The PDK used here is ASAP7 with modified .lib files: the timing, capacitance and power values were changed, while the .lef, .gds and wire RC files are unchanged. All results below are for the modified .lib, and differ from what the original PDK gives.

**src/rtl/lcd_pkg.sv**
```systemverilog
// Shared LCD definitions: controller state encoding, request selects and default timing.
// Used by both the LCD reader and the LCD writer.
package lcd_pkg;

  localparam int unsigned LCD_CLK_DIV_DEFAULT = 50000;

  typedef enum logic [2:0] {
    ST_IDLE,
    ST_SETUP,
    ST_HI_E1,
    ST_HI_E0,
    ST_LO_E1,
    ST_LO_E0,
    ST_DONE
  } lcd_state_e;

  typedef enum logic [1:0] {
    SEL_STATUS = 2'b00,
    SEL_DATA   = 2'b01,
    SEL_POLL   = 2'b10,
    SEL_RSVD   = 2'b11
  } lcd_sel_e;

  // The reserved select behaves as a plain status read.
  function automatic lcd_sel_e sel_decode(input logic [1:0] raw);
    lcd_sel_e sel;
    sel = lcd_sel_e'(raw);
    if (sel == SEL_RSVD) sel = SEL_STATUS;
    return sel;
  endfunction

endpackage

```
**src/rtl/lcd_reader_if.sv**
```systemverilog
// Host-side request/response bus of the LCD reader.
// Optional timeout_err exists only with LCD_READER_POLL_TIMEOUT_EN.
interface lcd_reader_if;

  logic       req;
  logic [1:0] req_sel;
  logic       ready;
  logic       rd_valid;
  logic [7:0] rd_byte;
  logic       busy_flag;
  logic [6:0] addr_cnt;
`ifdef LCD_READER_POLL_TIMEOUT_EN
  logic       timeout_err;

  modport master (
    output req, req_sel,
    input  ready, rd_valid, rd_byte, busy_flag, addr_cnt, timeout_err
  );

  modport slave (
    input  req, req_sel,
    output ready, rd_valid, rd_byte, busy_flag, addr_cnt, timeout_err
  );
`else
  modport master (
    output req, req_sel,
    input  ready, rd_valid, rd_byte, busy_flag, addr_cnt
  );

  modport slave (
    input  req, req_sel,
    output ready, rd_valid, rd_byte, busy_flag, addr_cnt
  );
`endif

endinterface

```
**src/rtl/lcd_tick_gen.sv**
```systemverilog
// Free-running divider producing a one-clk tick every CLK_DIV clocks,
// asserted while the count sits at CLK_DIV-1.
module lcd_tick_gen
  import lcd_pkg::*;
#(
  parameter int unsigned CLK_DIV = LCD_CLK_DIV_DEFAULT
) (
  input  logic clk,
  input  logic rst,
  output logic tick
);

  localparam int unsigned CW = (CLK_DIV > 1) ? $clog2(CLK_DIV) : 1;
  localparam logic [CW-1:0] LAST = CW'(CLK_DIV - 1);

  generate
    if (CLK_DIV < 2) begin : g_bad_clk_div
      $error("lcd_tick_gen: CLK_DIV must be at least 2");
    end
  endgenerate

  logic [CW-1:0] cnt;

  always_ff @(posedge clk) begin
    if (rst) begin
      cnt <= '0;
    end else if (cnt == LAST) begin
      cnt <= '0;
    end else begin
      cnt <= cnt + 1'b1;
    end
  end

  assign tick = (cnt == LAST);

endmodule

```
**src/rtl/lcd_reader.sv**
```systemverilog
// HD44780-style 4-bit read engine: status, DDRAM data and busy-poll reads.
// Optional poll timeout (timeout_err) enabled by defining LCD_READER_POLL_TIMEOUT_EN.
module lcd_reader
  import lcd_pkg::*;
#(
  parameter int unsigned CLK_DIV  = LCD_CLK_DIV_DEFAULT,
  parameter int unsigned POLL_MAX = 255
) (
  input  logic        clk,
  input  logic        rst,
  lcd_reader_if.slave bus,
  output logic        rs,
  output logic        rw,
  output logic        e,
  input  logic [3:0]  db_in,
  output logic        db_oe
);

  generate
    if (POLL_MAX < 1 || POLL_MAX > 255) begin : g_bad_poll_max
      $error("lcd_reader: POLL_MAX must be within 1..255");
    end
  endgenerate

  lcd_state_e state, state_nx;
  lcd_sel_e   sel_q;
  logic       tick;
  logic       ready;
  logic       accept;
  logic       poll_q;
  logic       rs_q;
  logic       poll_expired;
  logic [3:0] hi_q;
  logic [3:0] lo_q;
  logic [7:0] rd_byte;
  logic       rd_valid;
  logic       busy_flag;
  logic [6:0] addr_cnt;

  lcd_tick_gen #(
    .CLK_DIV (CLK_DIV)
  ) u_tick (
    .clk  (clk),
    .rst  (rst),
    .tick (tick)
  );

  assign accept = (state == ST_IDLE) && bus.req;
  assign poll_q = (sel_q == SEL_POLL);
  assign rs_q   = (sel_q == SEL_DATA);

  always_ff @(posedge clk) begin
    if (rst) begin
      state <= ST_IDLE;
    end else begin
      state <= state_nx;
    end
  end

  always_comb begin
    state_nx = state;
    ready    = 1'b0;
    rs       = 1'b0;
    rw       = 1'b1;
    e        = 1'b0;
    unique case (state)
      ST_IDLE: begin
        ready = 1'b1;
        rw    = 1'b0;
        if (bus.req) state_nx = ST_SETUP;
      end
      ST_SETUP: begin
        rs = rs_q;
        if (tick) state_nx = ST_HI_E1;
      end
      ST_HI_E1: begin
        rs = rs_q;
        e  = 1'b1;
        if (tick) state_nx = ST_HI_E0;
      end
      ST_HI_E0: begin
        rs = rs_q;
        if (tick) state_nx = ST_LO_E1;
      end
      ST_LO_E1: begin
        rs = rs_q;
        e  = 1'b1;
        if (tick) state_nx = ST_LO_E0;
      end
      ST_LO_E0: begin
        rs = rs_q;
        if (tick) state_nx = ST_DONE;
      end
      ST_DONE: begin
        rs = rs_q;
        // busy_flag already reflects this read: it was loaded on entry to DONE.
        if (tick) begin
          if (poll_q && busy_flag && !poll_expired) state_nx = ST_SETUP;
          else                                      state_nx = ST_IDLE;
        end
      end
      default: begin
        state_nx = ST_IDLE;
      end
    endcase
  end

  always_ff @(posedge clk) begin
    if (rst) begin
      sel_q     <= SEL_STATUS;
      hi_q      <= '0;
      lo_q      <= '0;
      rd_byte   <= '0;
      rd_valid  <= 1'b0;
      busy_flag <= 1'b0;
      addr_cnt  <= '0;
    end else begin
      rd_valid <= 1'b0;
      if (accept) sel_q <= sel_decode(bus.req_sel);
      if (tick) begin
        if (state == ST_HI_E1) hi_q <= db_in;
        if (state == ST_LO_E1) lo_q <= db_in;
        if (state == ST_LO_E0) begin
          rd_byte  <= {hi_q, lo_q};
          rd_valid <= 1'b1;
          if (sel_q != SEL_DATA) begin
            busy_flag <= hi_q[3];
            addr_cnt  <= {hi_q[2:0], lo_q};
          end
        end
      end
    end
  end

`ifdef LCD_READER_POLL_TIMEOUT_EN
  localparam logic [7:0] POLL_LIMIT = 8'(POLL_MAX);

  logic [7:0] poll_cnt;
  logic       timeout_err;

  assign poll_expired    = (poll_cnt >= POLL_LIMIT);
  assign bus.timeout_err = timeout_err;

  always_ff @(posedge clk) begin
    if (rst) begin
      poll_cnt    <= '0;
      timeout_err <= 1'b0;
    end else if (accept) begin
      poll_cnt    <= '0;
      timeout_err <= 1'b0;
    end else if (tick && poll_q) begin
      if (state == ST_LO_E0) poll_cnt <= poll_cnt + 1'b1;
      if (state == ST_DONE && busy_flag && poll_expired) timeout_err <= 1'b1;
    end
  end
`else
  assign poll_expired = 1'b0;
`endif

  // The reader never drives the LCD data bus.
  assign db_oe = 1'b0;

  assign bus.ready     = ready;
  assign bus.rd_valid  = rd_valid;
  assign bus.rd_byte   = rd_byte;
  assign bus.busy_flag = busy_flag;
  assign bus.addr_cnt  = addr_cnt;

endmodule

```
**src/flat_wrapper.sv**
```systemverilog
// flat-port wrapper written by rule: the top's interface ports become plain ports
module lcd_reader_flat import lcd_pkg::*;
#(
  parameter int unsigned CLK_DIV  = LCD_CLK_DIV_DEFAULT,
  parameter int unsigned POLL_MAX = 255
)
  (clk, rst, rs, rw, e, db_in, db_oe, bus_req, bus_req_sel, bus_ready, bus_rd_valid, bus_rd_byte, bus_busy_flag, bus_addr_cnt);
  lcd_reader_if bus_i ();
  input  logic clk;
  input  logic rst;
  output logic rs;
  output logic rw;
  output logic e;
  input  logic [3:0] db_in;
  output logic db_oe;
  input wire logic [$bits(bus_i.req)-1:0] bus_req;
  input wire logic [$bits(bus_i.req_sel)-1:0] bus_req_sel;
  output wire logic [$bits(bus_i.ready)-1:0] bus_ready;
  output wire logic [$bits(bus_i.rd_valid)-1:0] bus_rd_valid;
  output wire logic [$bits(bus_i.rd_byte)-1:0] bus_rd_byte;
  output wire logic [$bits(bus_i.busy_flag)-1:0] bus_busy_flag;
  output wire logic [$bits(bus_i.addr_cnt)-1:0] bus_addr_cnt;
  assign bus_i.req = bus_req;
  assign bus_i.req_sel = bus_req_sel;
  assign bus_ready = bus_i.ready;
  assign bus_rd_valid = bus_i.rd_valid;
  assign bus_rd_byte = bus_i.rd_byte;
  assign bus_busy_flag = bus_i.busy_flag;
  assign bus_addr_cnt = bus_i.addr_cnt;
  lcd_reader #(.CLK_DIV(CLK_DIV), .POLL_MAX(POLL_MAX)) u_core (.clk(clk), .rst(rst), .bus(bus_i), .rs(rs), .rw(rw), .e(e), .db_in(db_in), .db_oe(db_oe));
endmodule
```
**config.mk**
```make
export PLATFORM = asap7
export DESIGN_NAME = lcd_reader_flat
export DESIGN_NICKNAME = d
export VERILOG_FILES = /design/src/rtl/lcd_pkg.sv /design/src/rtl/lcd_reader_if.sv /design/src/rtl/lcd_tick_gen.sv /design/src/rtl/lcd_reader.sv /design/src/flat_wrapper.sv
export SDC_FILE = /design/constraint.sdc
export NUM_CORES = 1
export LEC_CHECK = 0
export ABC_AREA = 1
export BUFFER_PORTS_ARGS = -buffer_cell BUFx2_ASAP7_75t_R
export CELL_PAD_IN_SITES_DETAIL_PLACEMENT = 1
export CELL_PAD_IN_SITES_GLOBAL_PLACEMENT = 1
export CORE_MARGIN = 2
export CORE_UTILIZATION = 35
export CORNER = TC
export CTS_CLUSTER_SIZE = 20
export DETAILED_ROUTE_END_ITERATION = 7
export PLACE_DENSITY = 0.62
export SLEW_MARGIN = 30
export SYNTH_ARGS = -nofsm -noshare
export SYNTH_HDL_FRONTEND = slang
export SYNTH_SLANG_ARGS = --single-unit
export TC_NLDM_LIB_FILES = /design/modified/asap7sc7p5t_AO_RVT_TT_nldm_211120.lib /design/modified/asap7sc7p5t_INVBUF_RVT_TT_nldm_220122.lib /design/modified/asap7sc7p5t_OA_RVT_TT_nldm_211120.lib /design/modified/asap7sc7p5t_SIMPLE_RVT_TT_nldm_211120.lib /design/modified/asap7sc7p5t_SEQ_RVT_TT_nldm_220123.lib
```
**constraint.sdc**
```tcl
# times in ps, capacitances in fF
create_clock -name clk -period 420 [get_ports clk]
set_clock_uncertainty 20 [all_clocks]
set_input_delay 21 -clock clk [delete_from_list [all_inputs] [get_ports clk]]
set_output_delay 21 -clock clk [all_outputs]
set_load 10 [all_outputs]
```
**asap7_excerpts/config.mk**
```make
# Some lines of asap7/config.mk
# A value set with ?= is a default, which the design's own settings replace.
export DONT_USE_CELLS          = *x1p*_ASAP7* *xp*_ASAP7*
export DONT_USE_CELLS          += SDF* ICG*
export PLACE_DENSITY ?= 0.60
export MIN_ROUTING_LAYER       ?= M2
export MIN_CLK_ROUTING_LAYER   ?= M4
export MAX_ROUTING_LAYER       ?= M7
```
**asap7_excerpts/tech.lef**
```lef
# Some lines of asap7/lef/asap7_tech_1x_201209.lef
LAYER M1
  TYPE ROUTING ;
  DIRECTION VERTICAL ;
  PITCH 0.036 ;
  WIDTH 0.018 ;
END M1
LAYER M2
  TYPE ROUTING ;
  DIRECTION HORIZONTAL ;
  WIDTH 0.018 ;
  PITCH 0.045 0.036 ;
END M2
LAYER M3
  TYPE ROUTING ;
  DIRECTION VERTICAL ;
  PITCH 0.036 ;
  WIDTH 0.018 ;
END M3
LAYER M4
  TYPE ROUTING ;
  DIRECTION HORIZONTAL ;
  PITCH 0.048 ;
  WIDTH 0.024 ;
END M4
LAYER M5
  TYPE ROUTING ;
  DIRECTION VERTICAL ;
  PITCH 0.048 ;
  WIDTH 0.024 ;
END M5
LAYER M6
  TYPE ROUTING ;
  DIRECTION HORIZONTAL ;
  PITCH 0.064 ;
  WIDTH 0.032 ;
END M6
LAYER M7
  TYPE ROUTING ;
  DIRECTION VERTICAL ;
  PITCH 0.064 ;
  WIDTH 0.032 ;
  TYPE ROUTING ;
  DIRECTION VERTICAL ;
END M7
# Some lines of asap7/lef/asap7sc7p5t_28_R_1x_220121a.lef
SITE asap7sc7p5t
  CLASS CORE ;
  SIZE 0.054 BY 0.270 ;
END asap7sc7p5t
```
**asap7_excerpts/setRC.tcl**
```tcl
# Some lines of asap7/setRC.tcl
# Resistance in kohm and capacitance in fF, per um of wire. Final timing uses extracted values instead.
set_layer_rc -layer M2 -resistance 4.62311E-02 -capacitance 1.84542E-01
set_layer_rc -layer M3 -resistance 3.63251E-02 -capacitance 1.53955E-01
set_layer_rc -layer M4 -resistance 2.03083E-02 -capacitance 1.89434E-01
set_layer_rc -layer M5 -resistance 1.93005E-02 -capacitance 1.71593E-01
set_layer_rc -layer M6 -resistance 1.18619E-02 -capacitance 1.76146E-01
set_layer_rc -layer M7 -resistance 1.25311E-02 -capacitance 1.47030E-01
set_wire_rc -signal -resistance 3.23151E-02 -capacitance 1.73323E-01
set_wire_rc -clock -resistance 5.13971E-02 -capacitance 1.44549E-01
```
**asap7_excerpts/modified/cells.lib**
```liberty
/* Modified .lib (not the original ASAP7 values) */
/* Excerpt of the modified library that the flow read. It holds, for a selection of cell families,
   the type with the most total area after synthesis. It also covers part of the worst setup path
   after synthesis. Delay tables are given for some arcs of that path, cut to the rows and columns
   near its slews and loads. Further tables are examples, with their first few index points only.
   Units and nominal conditions, the same in each file, are given once. Everything else is left out.
   */
/* /design/modified/asap7sc7p5t_AO_RVT_TT_nldm_211120.lib (modified) */
library (asap7sc7p5t_AO_RVT_TT_nldm_211120) {
  delay_model : table_lookup;
  capacitive_load_unit (1,ff);
  leakage_power_unit : "1pW";
  time_unit : "1ps";
  voltage_unit : "1V";
  input_threshold_pct_fall : 50;
  input_threshold_pct_rise : 50;
  nom_voltage : 0.7;
  output_threshold_pct_fall : 50;
  output_threshold_pct_rise : 50;
  slew_lower_threshold_pct_fall : 10;
  slew_lower_threshold_pct_rise : 10;
  slew_upper_threshold_pct_fall : 90;
  slew_upper_threshold_pct_rise : 90;
  lu_table_template (delay_template_7x7_x1) {
    variable_1 : input_net_transition;
    variable_2 : total_output_net_capacitance;
  }
  power_lut_template (power_template_7x7_x1) {
    variable_1 : input_transition_time;
    variable_2 : total_output_net_capacitance;
  }
  cell (AO21x2_ASAP7_75t_R) {
    area : 0.10206;
    pin (Y) {
      direction : output;
      function : "(A1 * A2) + (B)";
      timing () {
        related_pin : "A1";
        timing_sense : positive_unate;
        timing_type : combinational;
        cell_fall (delay_template_7x7_x1) {
          index_1 ("5, 10, 20, 40");
          index_2 ("5.76, 11.52, 23.04");
          values ( \
            "29.8317, 38.7956, 55.7451", \
            "31.0776, 40.0542, 57.0008", \
            "34.0063, 42.989, 59.9381", \
            "39.5303, 48.5538, 65.4789" \
          );
        }
      }
    }
    pin (A1) {
      direction : input;
      capacitance : 0.773311;
    }
    pin (A2) {
      direction : input;
      capacitance : 0.794802;
    }
    pin (B) {
      direction : input;
      capacitance : 0.7957;
    }
  }
  cell (AOI21x1_ASAP7_75t_R) {
    area : 0.11664;
    leakage_power () {
      value : 200.595;
    }
    pin (Y) {
      direction : output;
      function : "(!A1 * !B) + (!A2 * !B)";
      internal_power () {
        related_pin : "B";
        when : "(!A1 * !A2)";
        rise_power (power_template_7x7_x1) {
          index_1 ("5, 10, 20");
          index_2 ("0.36, 0.72, 1.44");
          values ( \
            "0.220682, 0.224115, 0.228305", \
            "0.215683, 0.219954, 0.223818", \
            "0.215455, 0.215402, 0.216743" \
          );
        }
      }
    }
    pin (A1) {
      direction : input;
      capacitance : 1.5464;
    }
    pin (A2) {
      direction : input;
      capacitance : 1.33897;
    }
    pin (B) {
      direction : input;
      capacitance : 1.57677;
    }
  }
}
/* /design/modified/asap7sc7p5t_INVBUF_RVT_TT_nldm_220122.lib (modified) */
library (asap7sc7p5t_INVBUF_RVT_TT_nldm_211120) {
  lu_table_template (delay_template_7x7_x1) {
    variable_1 : input_net_transition;
    variable_2 : total_output_net_capacitance;
  }
  cell (BUFx12f_ASAP7_75t_R) {
    area : 0.26244;
    leakage_power () {
      value : 810.36;
    }
    pin (Y) {
      direction : output;
      function : "A";
      timing () {
        related_pin : "A";
        timing_sense : positive_unate;
        timing_type : combinational;
        cell_rise (delay_template_7x7_x1) {
          index_1 ("10, 20");
          index_2 ("5.76, 11.52");
          values ( \
            "17.3002, 19.9379", \
            "20.5979, 23.223" \
          );
        }
      }
    }
    pin (A) {
      direction : input;
      capacitance : 2.6006;
    }
  }
  cell (INVx1_ASAP7_75t_R) {
    area : 0.04374;
    leakage_power () {
      value : 64.9717;
    }
    pin (Y) {
      direction : output;
      function : "!A";
    }
    pin (A) {
      direction : input;
      capacitance : 0.582732;
    }
  }
  cell (INVx5_ASAP7_75t_R) {
    area : 0.10206;
    pin (Y) {
      direction : output;
      function : "!A";
      timing () {
        related_pin : "A";
        timing_sense : negative_unate;
        timing_type : combinational;
        cell_rise (delay_template_7x7_x1) {
          index_1 ("20, 40");
          index_2 ("2.88, 5.76");
          values ( \
            "11.5396, 15.1317", \
            "15.3876, 20.4401" \
          );
        }
      }
    }
    pin (A) {
      direction : input;
      capacitance : 2.73304;
    }
  }
}
/* /design/modified/asap7sc7p5t_OA_RVT_TT_nldm_211120.lib (modified) */
library (asap7sc7p5t_OA_RVT_TT_nldm_211120) {
  lu_table_template (delay_template_7x7_x1) {
    variable_1 : input_net_transition;
    variable_2 : total_output_net_capacitance;
  }
  cell (OA21x2_ASAP7_75t_R) {
    area : 0.10206;
    leakage_power () {
      value : 163.596;
    }
    pin (Y) {
      direction : output;
      function : "(A1 * B) + (A2 * B)";
      timing () {
        related_pin : "A1";
        timing_sense : positive_unate;
        timing_type : combinational;
        cell_rise (delay_template_7x7_x1) {
          index_1 ("5, 10");
          index_2 ("1.44, 2.88");
          values ( \
            "21.2452, 24.9598", \
            "22.7771, 26.4892" \
          );
        }
      }
    }
    pin (A1) {
      direction : input;
      capacitance : 0.748823;
    }
    pin (A2) {
      direction : input;
      capacitance : 0.789603;
    }
    pin (B) {
      direction : input;
      capacitance : 0.773083;
    }
  }
}
/* /design/modified/asap7sc7p5t_SIMPLE_RVT_TT_nldm_211120.lib (modified) */
library (asap7sc7p5t_SIMPLE_RVT_TT_nldm_211120) {
  lu_table_template (delay_template_7x7_x1) {
    variable_1 : input_net_transition;
    variable_2 : total_output_net_capacitance;
  }
  power_lut_template (power_template_7x7_x1) {
    variable_1 : input_transition_time;
    variable_2 : total_output_net_capacitance;
  }
  cell (AND2x4_ASAP7_75t_R) {
    area : 0.1458;
    pin (Y) {
      direction : output;
      function : "(A * B)";
      timing () {
        related_pin : "A";
        timing_sense : positive_unate;
        timing_type : combinational;
        cell_fall (delay_template_7x7_x1) {
          index_1 ("5, 10, 20, 40, 80");
          index_2 ("2.88, 5.76, 11.52, 23.04");
          values ( \
            "19.4848, 22.5973, 27.9307, 37.7421", \
            "21.2489, 24.3679, 29.703, 39.5166", \
            "24.9969, 28.1334, 33.4408, 43.2646", \
            "31.7601, 34.8943, 40.298, 50.1384", \
            "41.3705, 44.8386, 50.4429, 60.4425" \
          );
        }
      }
    }
    pin (A) {
      direction : input;
      capacitance : 1.25807;
    }
    pin (B) {
      direction : input;
      capacitance : 1.21329;
    }
  }
  cell (AND3x1_ASAP7_75t_R) {
    area : 0.08748;
    leakage_power () {
      value : 82.6232;
    }
    pin (Y) {
      direction : output;
      function : "(A * B * C)";
    }
    pin (A) {
      direction : input;
      capacitance : 0.725399;
    }
    pin (B) {
      direction : input;
      capacitance : 0.680208;
    }
    pin (C) {
      direction : input;
      capacitance : 0.679317;
    }
  }
  cell (NAND2x1_ASAP7_75t_R) {
    area : 0.08748;
    leakage_power () {
      value : 144.152;
    }
    pin (Y) {
      direction : output;
      function : "(!A) + (!B)";
      timing () {
        related_pin : "A";
        timing_sense : negative_unate;
        timing_type : combinational;
        cell_rise (delay_template_7x7_x1) {
          index_1 ("5, 10, 20");
          index_2 ("0.72, 1.44");
          values ( \
            "11.2073, 14.4086", \
            "13.0599, 16.3663", \
            "17.0108, 20.2549" \
          );
        }
      }
      internal_power () {
        related_pin : "B";
        rise_power (power_template_7x7_x1) {
          index_1 ("5, 10, 20");
          index_2 ("0.72, 1.44, 2.88");
          values ( \
            "0.160933, 0.167335, 0.17252", \
            "0.154602, 0.159617, 0.165419", \
            "0.148338, 0.152155, 0.157936" \
          );
        }
      }
    }
    pin (A) {
      direction : input;
      capacitance : 1.39616;
    }
    pin (B) {
      direction : input;
      capacitance : 1.39637;
    }
  }
  cell (NOR2x1_ASAP7_75t_R) {
    area : 0.08748;
    leakage_power () {
      value : 71.3946;
    }
    pin (Y) {
      direction : output;
      function : "(!A * !B)";
    }
    pin (A) {
      direction : input;
      capacitance : 0.991346;
    }
    pin (B) {
      direction : input;
      capacitance : 1.00701;
    }
  }
  cell (NOR2x2_ASAP7_75t_R) {
    area : 0.1458;
    pin (Y) {
      direction : output;
      function : "(!A * !B)";
      timing () {
        related_pin : "A";
        timing_sense : negative_unate;
        timing_type : combinational;
        cell_fall (delay_template_7x7_x1) {
          index_1 ("20, 40, 80, 160");
          index_2 ("1.44, 2.88, 5.76");
          values ( \
            "20.108, 24.3105, 31.4728", \
            "26.7184, 32.4272, 41.4308", \
            "35.9403, 43.3094, 55.849", \
            "48.6701, 58.797, 75.6829" \
          );
        }
      }
    }
    pin (A) {
      direction : input;
      capacitance : 1.91148;
    }
    pin (B) {
      direction : input;
      capacitance : 2.03032;
    }
  }
  cell (OR3x1_ASAP7_75t_R) {
    area : 0.08748;
    leakage_power () {
      value : 78.0413;
    }
    pin (Y) {
      direction : output;
      function : "(A) + (B) + (C)";
      timing () {
        related_pin : "A";
        timing_sense : positive_unate;
        timing_type : combinational;
        cell_rise (delay_template_7x7_x1) {
          index_1 ("5, 10, 20");
          index_2 ("0.72, 1.44");
          values ( \
            "14.103, 17.3469", \
            "15.8792, 19.117", \
            "18.9267, 22.1723" \
          );
        }
      }
    }
    pin (A) {
      direction : input;
      capacitance : 0.751216;
    }
    pin (B) {
      direction : input;
      capacitance : 0.702389;
    }
    pin (C) {
      direction : input;
      capacitance : 0.702752;
    }
  }
  cell (TIELOx1_ASAP7_75t_R) {
    area : 0.04374;
    leakage_power () {
      value : 2.54961;
    }
    pin (L) {
      direction : output;
      function : "0";
    }
  }
  cell (XNOR2x2_ASAP7_75t_R) {
    area : 0.16038;
    leakage_power () {
      value : 293.306;
    }
    pin (Y) {
      direction : output;
      function : "(A * B) + (!A * !B)";
      timing () {
        related_pin : "A";
        timing_sense : positive_unate;
        timing_type : combinational;
        when : "B";
        cell_rise (delay_template_7x7_x1) {
          index_1 ("5, 10, 20");
          index_2 ("1.44, 2.88, 5.76");
          values ( \
            "21.2269, 24.8092, 30.9613", \
            "22.3461, 25.928, 32.0812", \
            "24.5253, 28.0953, 34.2257" \
          );
        }
      }
    }
    pin (A) {
      direction : input;
      capacitance : 1.14773;
    }
    pin (B) {
      direction : input;
      capacitance : 1.10961;
    }
  }
}
/* /design/modified/asap7sc7p5t_SEQ_RVT_TT_nldm_220123.lib (modified) */
library (asap7sc7p5t_SEQ_RVT_TT_nldm_220123) {
  lu_table_template (delay_template_7x7) {
    variable_1 : input_net_transition;
    variable_2 : total_output_net_capacitance;
  }
  power_lut_template (passive_power_template_7x1) {
    variable_1 : input_transition_time;
  }
  cell (DFFHQNx1_ASAP7_75t_R) {
    area : 0.2916;
    leakage_power () {
      value : 190.682;
    }
    pin (QN) {
      direction : output;
      function : "IQN";
      timing () {
        related_pin : "CLK";
        timing_sense : non_unate;
        timing_type : rising_edge;
        cell_rise (delay_template_7x7) {
          index_1 ("5, 10");
          index_2 ("1.44, 2.88, 5.76");
          values ( \
            "80.2257, 92.5271, 113.154", \
            "82.909, 95.2131, 115.837" \
          );
        }
      }
    }
    pin (CLK) {
      direction : input;
      capacitance : 0.655136;
      internal_power () {
        when : "(!D * !QN)";
        fall_power (passive_power_template_7x1) {
          index_1 ("5, 10");
          values ( \
            "0.631221, 0.627446" \
          );
        }
      }
    }
    pin (D) {
      direction : input;
      capacitance : 0.771174;
    }
    ff (IQN,IQNN) {
      clocked_on : "CLK";
      next_state : "!D";
    }
  }
}
```
The following results are with the modified .lib, not the original.
# == Cells and area after synthesis, for the excerpt's cell types ==
# synth_cells_by_type
lib_cell,count,area_um2
DFFHQNx1,46,13.414
AOI21x1,32,3.732
NAND2x1,36,3.149
INVx1,47,2.056
AND3x1,14,1.225
NOR2x1,13,1.137
OR3x1,9,0.787
BUFx12f,2,0.525
AND2x4,3,0.437
OA21x2,4,0.408
NOR2x2,2,0.292
XNOR2x2,1,0.160
AO21x2,1,0.102
INVx5,1,0.102
TIELOx1,1,0.044
other types (13),74,7.480
all cells,286,35.050

# == Cell delays on the worst setup path before layout ==
# OpenSTA, ideal clock, no wires.
# synth_path_start
kind,reg-to-reg
launch_clk_at_ps,0.0
# synth_arcs
lib_cell,arc,edges,in_slew_ps,load_cap_fF,arc_delay_ps
DFFHQNx1,CLK -> QN,rise -> rise,0.0,4.59,102.1
NOR2x2,A -> Y,rise -> fall,79.3,3.30,44.9
AND2x4,A -> Y,fall -> fall,46.8,2.72,33.2
AND2x4,A -> Y,fall -> fall,10.8,6.22,25.1
AO21x2,A1 -> Y,fall -> fall,15.6,8.47,36.9
INVx5,A -> Y,fall -> rise,30.3,4.29,15.7
BUFx12f,A -> Y,rise -> rise,17.5,9.02,21.3
AND3x2,B -> Y,rise -> rise,12.3,0.77,27.9
# synth_path_end
arrival_ps,307.1
required_ps,368.4
setup_slack_ps,61.3

The following results are with the modified .lib, not the original.
==> impl_metrics.tcl <==
set metrics [dict create \
    rsz0062_at_grt "no" \
    max_slew_margin 0.437 \
    ios 31 \
    cts.sinks 46 \
    n_antenna_cell 0 \
    root_buffer "BUFx2" \
    finalMaxSlewViolations 0 \
    status "finished, final reports clean" \
    min_path_type "in2reg" \
    area_growth_pct 19.0 \
    via_per_inst 5.62 \
    ys_top_cells_by_area "DFFHQNx1 (38%), AOI21x1 (11%), AO21x1 (9.5%)" \
    wl_m2_um 304 \
    dpl.hpwl_um 494 \
    syn_inst 286 \
    htree_levels 2 \
    drtIter0Drc 52 \
    grt_use_total 0.0430 \
    p_comb_frac 0.300 \
    cp-start-kind "register" \
    end_kind "output pin" \
    first_global_vias 2375 \
    dr_wl_m4_um 31 \
    final-seq-area_sq_um 13.4 \
    clk_path_buf_depth 2 \
    syn_avg_cell_area_sq_um 0.123 \
    p_leak_uw 0.0422 \
    numCtsBuffers 5 \
    final_util 0.432 \
    initial_core_util 0.363 \
    dr.pass1.iters 2 \
    die_area_sq_um 196 \
    timing.reg2reg.setup_slack_ps 33 \
    fin_crit_ps 397 \
    drtAntennaViolNets 0 \
    use_m2 0.100 \
    setup_violations 0 \
    ys_ff_latch 46 \
    core_area_sq_um 96.6 \
    p_int_uw 197 \
    grt_pass1_wl_um 1120 \
    yosysSeqAreaShare 0.383 \
    power_density_nw_per_um2 7810 \
    drv_cap 0 \
    worst_pin_slew_ps 180 \
    drc 0 \
    grtUsagem3 0.0835 \
    fillerInstances 657 \
    multi_input_area_sq_um 17.9 \
    route.m3.wl_um 314 \
    netlist_area_sq_um 35.1 \
    cp_max_fo 8 \
    layout.nets 362 \
    vias 2395 \
    seq_power_share 0.475 \
    finalCritPeriodShare 0.946 \
    yosysWarningCount 1 \
    synthArstFlopShare 0 \
    report.final.hold_viol_count 0 \
    path_class "reg2out" \
    clkPwrFrac 0.225 \
    routed_wirelength_um 662 \
    grt_max_degree 30 \
    die_h_um 14.0 \
    synth_top_cell_by_area "DFFHQNx1" \
    switching_power_uw 128 \
    cts_tree "done" \
    critPathArrivalTime_ps 356 \
    numPortBuffers 29 \
    busiest_layer "M2" \
    rows 36 \
    drt-wirelength-per-cell_um 1.55 \
    synth_fp_nets 295 \
    dieWidth_um 14.0 \
    post_cts_resized 0 \
    synth_top_area_frac 0.383 \
    fmax_mhz 2520 \
    yosysUniqueCellTypes 28 \
    grt-ovfl-total 0 \
    drive_gt1_frac 0.319 \
    ys.flop_type "DFFHQNx1" \
    m4_usage 0.0151 \
    cp.required_ps 379 \
    clkLatencyLatePin_ps 64 \
    place_congestion 0.513 \
    tns_ps 0 \
    path_clk_slew_ps 56 \
    peakVddDrop_uv 1930 \
    switching_share 0.394 \
]
==> sequential cells by signal, summed over array words and instances, names as in the netlist <==
signal	cells
u_core.u_tick.cnt	16
u_core.bus.rd_byte	8
u_core.bus.addr_cnt	7
u_core.hi_q	4
u_core.lo_q	4
u_core.state	3
u_core.sel_q	2
u_core.bus.busy_flag	1
u_core.bus.rd_valid	1
==> cells in the final DEF, fill, tap and decap left out, types with 7 or more instances in the layout <==
| cell | Yosys | final |
|---|---|---|
| BUFx2 | 4 | 71 |
| BUFx3 | 5 | 8 |
| AND2x2 | 7 | 7 |
| AND3x1 | 14 | 14 |
| INVx1 | 47 | 47 |
| AO21x1 | 38 | 38 |
| NOR2x1 | 13 | 13 |
| OR3x1 | 9 | 9 |
| AOI21x1 | 32 | 32 |
| DFFHQNx1 | 46 | 46 |
| NAND2x1 | 36 | 36 |
==> logic make-up (layout without fill, tap and decap cells) <==
kind of cell,Yosys count,in the layout,synth area share
compound gates,78,78,0.226
xor+xnor,1,1,0.00458
buf+inv,61,129,0.106
flops,46,46,0.383
other cells,1,1,0.00125
simple gates,99,99,0.280
==> critical path, cell delays in order (launching register included) <==
cell	delay (ps)
DFFHQNx1	136
OR3x1	48
INVx1	35
OR2x2	33
BUFx2	38
==> layer usage <==
metal,part of all wire,vias up
M2,0.46,1274
M3,0.47,55
M6,0,0
M5,0.018,0
M1,-,1043
M7,0,-
M4,0.047,23
==> cell type report <==
cell class,instances,share of cell area
sequential,46,0.322
clock buffer,7,0.0143
inverter,48,0.0517
timing repair buffer,73,0.130
multi-input combinational,178,0.429
clock inverter,1,0.00210
tie,1,0.00105
tap,72,0.0503
==> worst paths after layout <==
kind,start,cells after the start,to
setup / recovery,u_core.state[1],4,e
hold / removal,db_in[3],6,u_core.lo_q[3]
setup reg to reg,u_core.state[1],7,u_core.hi_q[2]
hold reg to reg,u_core.bus.addr_cnt[0],2,u_core.bus.addr_cnt[0]
==> Yosys cell counts, types with 2 or more instances <==
cell      count
INVx1        47
DFFHQNx1     46
AO21x1       38
NAND2x1      36
AOI21x1      32
AND3x1       14
NOR2x1       13
OR3x1         9
AND2x2        7
BUFx3         5
AND3x2        4
AND3x4        4
BUFx2         4
OA21x2        4
AND2x4        3
NAND3x1       3
BUFx12f       2
BUFx6f        2
NOR2x2        2
OAI21x1       2
OR2x2         2
==> per-stage QoR <==
stage          setup WS (ps)  area, sq um  total power [uW]  cells  hold WS, ps
6_report                22.7         41.7               326    426         2.74
2_1_floorplan           61.3         35.1               242    286         8.27
3_5_place_dp            49.7         38.3               255    381         31.6
5_1_grt                 5.52         41.7               336    426        0.797
3_3_place_gp            53.1         38.3               255    381         31.5
4_1_cts                 18.0         41.7               328    426         1.41
==> what timing repair did <==
item | CTS | global route
setup buffers | 0 | 0
hold buffers | 37 | 0
endpoints found under the hold margin | 33 | 0
==> power groups by stage <==
stage | Clock, uW | Sequential (uW) | Combinational [uW]
after floorplan | 0 | 161 | 81.3
after global placement | 0 | 161 | 93.3
after detailed placement | 0 | 162 | 93.2
after CTS | 74.6 | 155 | 98.9
after global routing | 78.2 | 155 | 102
final | 73.2 | 155 | 97.9
Note: power is estimated with default switching activity, not from simulation.
